===== src/rtl/im_loader.sv =====
// im_loader: receives a byte stream, packs little-endian 32-bit words,
// writes them to instruction memory and holds the CPU until the load is done.
module im_loader #(
    parameter int DEPTH  = 32,
    parameter int ADDR_W = 5
) (
    input  logic              clk,
    input  logic              reset,
    input  logic              start,
    input  logic [5:0]        word_count,
    input  logic [7:0]        byte_in,
    input  logic              byte_valid,
    output logic              byte_ready,
    output logic              we_IM,
    output logic [ADDR_W-1:0] addr_wr,
    output logic [31:0]       data_wr,
    output logic              cpu_hold,
    output logic              busy,
    output logic              done,
    output logic [7:0]        checksum
);

    typedef enum logic [1:0] {
        IDLE  = 2'd0,
        RECV  = 2'd1,
        WRITE = 2'd2,
        DONE  = 2'd3
    } state_t;

    localparam logic [6:0] MAXW = 7'(DEPTH);

    state_t            r_state;
    logic [5:0]        r_target;
    logic [5:0]        r_words;
    logic [ADDR_W-1:0] r_addr;
    logic [1:0]        r_bidx;
    logic [31:0]       r_word;
    logic [7:0]        r_sum;
    logic              r_we;
    logic [ADDR_W-1:0] r_addr_wr;
    logic [31:0]       r_data_wr;
    logic              r_ready;
    logic              r_busy;
    logic              r_done;
    logic              r_hold;

    logic [5:0]        w_clamp;
    logic              w_accept;

    // Requested length limited to the addressable depth
    assign w_clamp  = ({1'b0, word_count} > MAXW) ? MAXW[5:0] : word_count;
    assign w_accept = r_ready && byte_valid;

    // Load sequencer with all outputs registered alongside the state
    always_ff @(posedge clk) begin
        if (reset) begin
            r_state   <= IDLE;
            r_target  <= '0;
            r_words   <= '0;
            r_addr    <= '0;
            r_bidx    <= '0;
            r_word    <= '0;
            r_sum     <= '0;
            r_we      <= 1'b0;
            r_addr_wr <= '0;
            r_data_wr <= '0;
            r_ready   <= 1'b0;
            r_busy    <= 1'b0;
            r_done    <= 1'b0;
            r_hold    <= 1'b1;
        end else begin
            r_we <= 1'b0;
            unique case (r_state)
                IDLE, DONE: begin
                    if (start) begin
                        r_sum   <= '0;
                        r_addr  <= '0;
                        r_bidx  <= '0;
                        r_words <= '0;
                        if (word_count == 6'd0) begin
                            r_state <= DONE;
                            r_ready <= 1'b0;
                            r_busy  <= 1'b0;
                            r_done  <= 1'b1;
                            r_hold  <= 1'b0;
                        end else begin
                            r_state  <= RECV;
                            r_target <= w_clamp;
                            r_ready  <= 1'b1;
                            r_busy   <= 1'b1;
                            r_done   <= 1'b0;
                            r_hold   <= 1'b1;
                        end
                    end
                end
                RECV: begin
                    if (w_accept) begin
                        r_word[r_bidx*8 +: 8] <= byte_in;
                        r_sum  <= r_sum + byte_in;
                        r_bidx <= r_bidx + 2'd1;
                        if (r_bidx == 2'd3) begin
                            r_state   <= WRITE;
                            r_ready   <= 1'b0;
                            r_we      <= 1'b1;
                            r_addr_wr <= r_addr;
                            r_data_wr <= {byte_in, r_word[23:0]};
                        end
                    end
                end
                WRITE: begin
                    r_addr  <= r_addr + 1'b1;
                    r_words <= r_words + 6'd1;
                    if (r_words + 6'd1 == r_target) begin
                        r_state <= DONE;
                        r_busy  <= 1'b0;
                        r_done  <= 1'b1;
                        r_hold  <= 1'b0;
                    end else begin
                        r_state <= RECV;
                        r_ready <= 1'b1;
                    end
                end
                default: begin
                    r_state <= IDLE;
                end
            endcase
        end
    end

    assign byte_ready = r_ready;
    assign we_IM      = r_we;
    assign addr_wr    = r_addr_wr;
    assign data_wr    = r_data_wr;
    assign cpu_hold   = r_hold;
    assign busy       = r_busy;
    assign done       = r_done;
    assign checksum   = r_sum;

endmodule


===== config.mk =====
export PLATFORM = asap7
export DESIGN_NAME = im_loader
export DESIGN_NICKNAME = d
export VERILOG_FILES = /design/src/rtl/im_loader.sv
export SDC_FILE = /design/constraint.sdc
export NUM_CORES = 1
export LEC_CHECK = 0
export ABC_AREA = 0
export BUFFER_PORTS_ARGS = -buffer_cell BUFx4_ASAP7_75t_R
export CELL_PAD_IN_SITES_DETAIL_PLACEMENT = 1
export CELL_PAD_IN_SITES_GLOBAL_PLACEMENT = 1
export CORE_UTILIZATION = 30
export CORNER = TC
export CTS_BUF_LIST = BUFx8_ASAP7_75t_R BUFx16f_ASAP7_75t_R
export DETAILED_ROUTE_END_ITERATION = 7
export PLACE_DENSITY_LB_ADDON = 0.1
export SYNTH_ARGS = -nofsm -noshare
export SYNTH_HDL_FRONTEND = slang
export SYNTH_SLANG_ARGS = --single-unit

===== constraint.sdc =====
# times in ps, capacitances in fF
create_clock -name clk -period 530 [get_ports clk]
set_clock_uncertainty 20 [all_clocks]
set_input_delay 106 -clock clk [delete_from_list [all_inputs] [get_ports clk]]
set_output_delay 106 -clock clk [all_outputs]
set_load 2 [all_outputs]

==> results of run 1 <==
[metal layers]
layer | global-route usage | part of all wire | vias to the layer above
M5 | 0.0207 | 0.026 | 0
M2 | 0.151 | 0.46 | 2562
M7 | 0 | 0 | -
M6 | 0 | 0 | 0
M4 | 0.0190 | 0.052 | 38
M1 | - | - | 1863
M3 | 0.125 | 0.46 | 149
[final cells by class]
cell class	instances	share of cell area
Multi-Input combinational cell	298	0.406
Sequential cell	95	0.362
Timing Repair Buffer	71	0.0938
Inverter	104	0.0603
Tap cell	108	0.0411
Clock buffer	12	0.0293
Clock inverter	4	0.00780
[final timing paths]
check                                start     endpoint  slack, ps  cells after the start
worst min register to register        done         done         34                      1
worst max register to register  r_state[1]  r_target[4]        156                      6
worst max-delay path            r_state[1]  r_target[4]        156                      6
worst min-delay path                  done         done         34                      1
[cells by family (layout without fill, tap and decap cells)]
group,count (synthesis),after routing,synth area share
AOI/OAI and AO/OA,158,158,0.259
xor gates and xnor gates,12,12,0.0292
adders and majority gates,10,10,0.0220
buffers and inverters,139,191,0.113
DFF,95,95,0.418
and+or+nand+nor,118,118,0.159
[cell usage after synthesis, types with 2 or more instances]
master	instances	share of area
BUFx3	4	0.0053
FAx1	2	0.0062
OR2x2	2	0.0026
BUFx6f	4	0.0088
OR3x1	22	0.029
AOI21x1	8	0.014
OAI22x1	2	0.0044
OA21x2	11	0.017
NOR2x1	16	0.021
NAND2x1	39	0.051
OAI21x1	3	0.0053
AO221x1	3	0.0066
AO22x1	2	0.0040
AND3x1	14	0.018
BUFx2	27	0.030
XNOR2x2	8	0.019
AO21x1	54	0.071
AND2x2	12	0.016
INVx1	102	0.067
AO32x1	3	0.0053
MAJx2	8	0.016
DFFHQNx1	95	0.42
XOR2x2	3	0.0073
OR4x1	9	0.014
AND4x1	2	0.0031
OA211x2	68	0.12
[flip-flops by register name, indices dropped and copies added, names as in the netlist]
signal,flops
r_state,2
r_target,6
addr_wr,5
r_bidx,2
byte_ready,1
cpu_hold,1
r_word,24
we_IM,1
busy,1
r_addr,5
data_wr,32
done,1
checksum,8
r_words,6
[metrics by stage]
step	setup WS, ps	std cells	cell area [um^2]	power, mW
CTS	154	692	76.6	0.445
detailed placement	119	676	73.8	0.281
global route	138	692	76.6	0.454
floorplan	166	532	66.3	0.270
finish	156	692	76.6	0.441
global placement	121	676	73.8	0.281
[report_power, final]
| group | leakage, nW | total (mW) | internal, mW | switching (mW) |
|---|---|---|---|---|
| clock | 3.61 | 0.169 | 0.0877 | 0.0811 |
| sequential | 20.8 | 0.222 | 0.218 | 0.00440 |
| combinational | 53.3 | 0.0501 | 0.0218 | 0.0283 |
[cell usage in the layout, fill, tap and decap left out, types with 4 or more instances in the layout]
master and instances:
NAND2x1 39, AOI21x1 8, INVx1 101, OA21x2 11, OR4x1 9, AND2x2 12
MAJx2 8, AND3x1 14, NOR2x1 16, BUFx4 67, BUFx8 11, AO21x1 54
OA211x2 68, OR3x1 22, BUFx3 4, DFFHQNx1 95, XNOR2x2 8
==> results.tsv, run 1 <==
stage	metric	value	unit
sta	hold_viol	0	
final_layout	n_fill_cell	1269	
route	postRouteAntennaNets	0	
route	wl	1.48	mm
logic_synthesis	syn_area_per_cell	0.125	um^2
clock_tree	cts_resized	0	
logic_synthesis	synthFlopType	DFFHQNx1	
route	drc	0	
clock_tree	clk_path_buf_depth	2	
floorplan	die_h	16.9	um
worst_setup_path	worstSetupPathType	reg2reg	
floorplan	core	216	um^2
clock_tree	numClockSinks	95	
sta	setup_tns	0	ps
worst_setup_path	cpMaxStageDelayCell	DFFHQNx1	
worst_setup_path	crit_buf_inv	1	
final_layout	syn2layout_area_growth	15.5	%
clock_tree	cts_hold_buf	0	
sta	rsz0062_at_grt	false	
logic_synthesis	ys_warn_count	1	
final_layout	diodes	0	
clock_tree	clockRootBuffer	BUFx8	
floorplan	die_x	16.9	um
sta	slew_violations	0	
worst_setup_path	cp.arrival	398	ps
final_layout	register_area	27.7	um^2
worst_setup_path	path_delay_family	simple AND/OR/NAND/NOR gates	
sta	slew_headroom	0.514	
floorplan	num_rows	54	
logic_synthesis	synth_nets	552	
worst_setup_path	path_max_fanout	12	
placement	place_congestion	0.525	
logic_synthesis	synth.distinct_cells	35	
route	first_iter_violations	98	
clock_tree	cts_setup_buffers	0	
route	wl_m2	683	um
sta	holdWs	33.8	ps
job	maxCapViolCount	0	
worst_setup_path	crit_required	554	ps
final_layout	final_core_utilization	0.355	
global_route	overflow	0	
global_route	grt_pass1_wl	2.33	mm
floorplan	pin_count	68	
global_route	grt_max_degree	49	
worst_setup_path	cp-start-kind	flop	
logic_synthesis	seq_area_frac_synth	0.418	
floorplan	die_area	285	um^2
clock_tree	clk_pin_slew	19	ps
route	wl_m3	682	um
clock_tree	cts_tree	done	
sta	finalCritPeriodShare	0.705	
sta	period_minus_slack	374	ps
logic_synthesis	synthCells	532	
clock_tree	cts_buffers	9	
route	first_pass_iters	3	
placement	hpwl	997	um
logic_synthesis	syn_area	66.3	um^2
global_route	track_usage	0.0647	
final_layout	drive_gt1_frac	0.351	
sta	timing_worst_slew_pin_value	156	ps
clock_tree	clock_latency	56	ps
route	wl_per_cell	2.14	um
sta	max_freq	2670	MHz
global_route	grt_pass1_vias	4541	
power_and_ir_drop	leakage	77.8	nW
route	route.m4.wl	77	um
worst_setup_path	crit_chain	INVx1 -> NAND2x1 -> AND3x1 -> AND2x2 -> AND3x1 -> OA21x2	
power_and_ir_drop	power-per-cell-area	5760	nW/um^2
outcome	outcome	complete, no violations	
logic_synthesis	ys_async_sr_fraction	0	
route	route.vias.total	4612	
final_layout	nets	599	
worst_setup_path	max_stage_delay	87	ps
worst_setup_path	critPathCaptureType	flop	
floorplan	start_util	0.307	
logic_synthesis	synth-seq-cells	95	
min_path	hold_path_class	reg2reg	
clock_tree	h-tree-depth	3	
route	vias_per_cell	6.66	
final_layout	multi_input_area	31.1	um^2
worst_setup_path	cpMostUsedCell	AND3x1	
power_and_ir_drop	ir_worst_vdd	1320	uV
sta	setup_viol	0	
placement	numPortBuffers	67	
No activity file was read; power rests on OpenSTA's default activity.
==> run 2: changes to the inputs <==
==> constraint.sdc (replaced) <==
# times in ps, capacitances in fF
create_clock -name clk -period 350 [get_ports clk]
set_clock_uncertainty 20 [all_clocks]
set_input_delay 70 -clock clk [delete_from_list [all_inputs] [get_ports clk]]
set_output_delay 70 -clock clk [all_outputs]
set_load 2 [all_outputs]
==> run 2 against run 1 <==
Effect of this change: via count is 1.4% higher; clock power grew 55%; sequential cell count did not move; utilization is 0.96 points higher; non-clock buffer count is 19 higher; maximum frequency is 11% higher; register-to-register slack got worse by 140 ps; sequential power is 51% higher; largest power group unchanged.
==> results.tsv, run 2 (synthesized netlist as in run 1, its figures left out) <==
stage	metric	value	unit
final_layout	final_cell_mix	INVx1 (100), DFFHQNx1 (95), OA211x2 (68)	
power_and_ir_drop	power-per-cell-area	8630	nW/um^2
final_layout	final_cells	711	
worst_setup_path	reg2reg_from	checksum[0]	
final_layout	layout_commonest_cell	INVx1	
sta	setup_viol	0	
final_layout	diodes	0	
route	wl	1.51	mm
clock_tree	cts_buffers	9	
sta	period_minus_slack	336	ps
final_layout	n_fill_cell	1281	
clock_tree	clock_latency	57	ps
placement	numPortBuffers	67	
final_layout	nets	618	
min_path	hold_path_class	in2reg	
sta	finalCritPeriodShare	0.961	
clock_tree	cts_tree	done	
clock_tree	clk_pin_slew	20	ps
sta	max_freq	2970	MHz
final_layout	largest_reg_flops	32	
sta	timing_worst_slew_pin_value	97.1	ps
final_layout	final_core_utilization	0.365	
floorplan	num_rows	54	
worst_setup_path	reg2reg_setup_slack	14	ps
worst_setup_path	cp.arrival	367	ps
sta	slew_violations	0	
clock_tree	clk_path_buf_depth	2	
route	wl_m3	681	um
route	wl_per_cell	2.12	um
floorplan	start_util	0.307	
route	drc	0	
floorplan	die_area	285	um^2
power_and_ir_drop	leakage	81.5	nW
sta	rsz0062_at_grt	false	
placement	place_congestion	0.535	
floorplan	pin_count	68	
route	first_iter_violations	102	
worst_setup_path	worstSetupPathType	reg2reg	
placement	dp.cells	692	
final_layout	drive_gt1_frac	0.375	
worst_setup_path	critPathCaptureType	flop	
clock_tree	numClockSinks	95	
clock_tree	h-tree-depth	3	
sta	slew_headroom	0.697	
route	route.vias.total	4675	
power_and_ir_drop	p_total	0.679	mW
worst_setup_path	cp-start-kind	flop	
route	postRouteAntennaNets	0	
job	maxCapViolCount	0	
floorplan	die_x	16.9	um
worst_setup_path	worstReg2RegEnd	checksum[7]	
worst_setup_path	path_max_fanout	2	
power_and_ir_drop	ir_worst_vdd	2310	uV
sta	hold_viol	0	
global_route	track_usage	0.0654	
clock_tree	clockRootBuffer	BUFx8	
sta	setup_slack	13.7	ps
placement	hpwl	1.06	mm
worst_setup_path	r2r_cells	10	
worst_setup_path	crit_required	381	ps
placement	dp_worst_setup_slack	-21.7	ps
global_route	overflow	0	
route	first_pass_iters	4	
route	wl_m2	713	um
global_route	grt_pass1_wl	2.35	mm
outcome	outcome	complete, no violations	
floorplan	die_h	16.9	um
final_layout	syn2layout_area_growth	18.6	%
route	route.m4.wl	82	um
route	vias_per_cell	6.58	
global_route	grt_max_degree	51	
sta	setup_tns	0	ps
worst_setup_path	crit_path_end	checksum[7]	
global_route	grt_pass1_vias	4559	
worst_setup_path	crit_start	checksum[0]	
floorplan	core	216	um^2
-- run 2: power breakdown --
group	internal, mW	leakage [nW]	switching (mW)
sequential	0.330	20.8	0.00525
combinational	0.0362	56.9	0.0455
clock	0.135	3.76	0.127
-- run 2: worst max-delay path: stages, from the launching register on --
cell,delay (ps)
DFFHQNx1,59
INVx2,17
NAND2x2,11
FAx1,42
FAx1,35
INVx1,16
MAJx2,27
AO221x1,28
NAND2x1,11
OA211x2,36
OR3x1,28
-- run 2: how the worst min path moves through the flow --
stage / cells after the start / slack [ps] / start / end
6_report: 2 / 18 / reset / checksum[1]
5_1_grt: 2 / 16 / reset / checksum[1]
4_1_cts: 2 / 16 / reset / r_bidx[1]
3_5_place_dp: 1 / 34 / done / done
3_3_place_gp: 1 / 34 / done / done
2_1_floorplan: 1 / 32 / done / done
-- run 2: metrics by stage --
stage	area [um^2]	hold WS (ps)
floorplan	66.3	31.6
global placement	75.2	33.6
detailed placement	75.2	34.3
CTS	78.4	16.3
global route	78.7	16.4
finish	78.7	17.8
-- run 2: cell type report --
class,count,area [um^2],share of cell area
multi-input cells,298,31.2,0.396
flip-flops and latches,95,27.7,0.352
repair buffers,90,8.91,0.113
inverters,104,4.64,0.0589
well taps,108,3.15,0.0400
clock buffers,11,2.22,0.0282
clock inverters,5,0.904,0.0115
-- run 2: layer usage --
metal | share of wire | vias to the layer above | global-route usage
M4 | 0.054 | 37 | 0.0211
M1 | - | 1901 | -
M7 | 0 | - | 0
M5 | 0.021 | 0 | 0.0158
M6 | 0 | 0 | 0
M3 | 0.45 | 148 | 0.120
M2 | 0.47 | 2589 | 0.163
-- run 2: timing repair --
action,CTS,global route
gates resized for setup,0,2
endpoints found under the setup margin,0,2
hold buffers,0,0
setup buffers,0,3
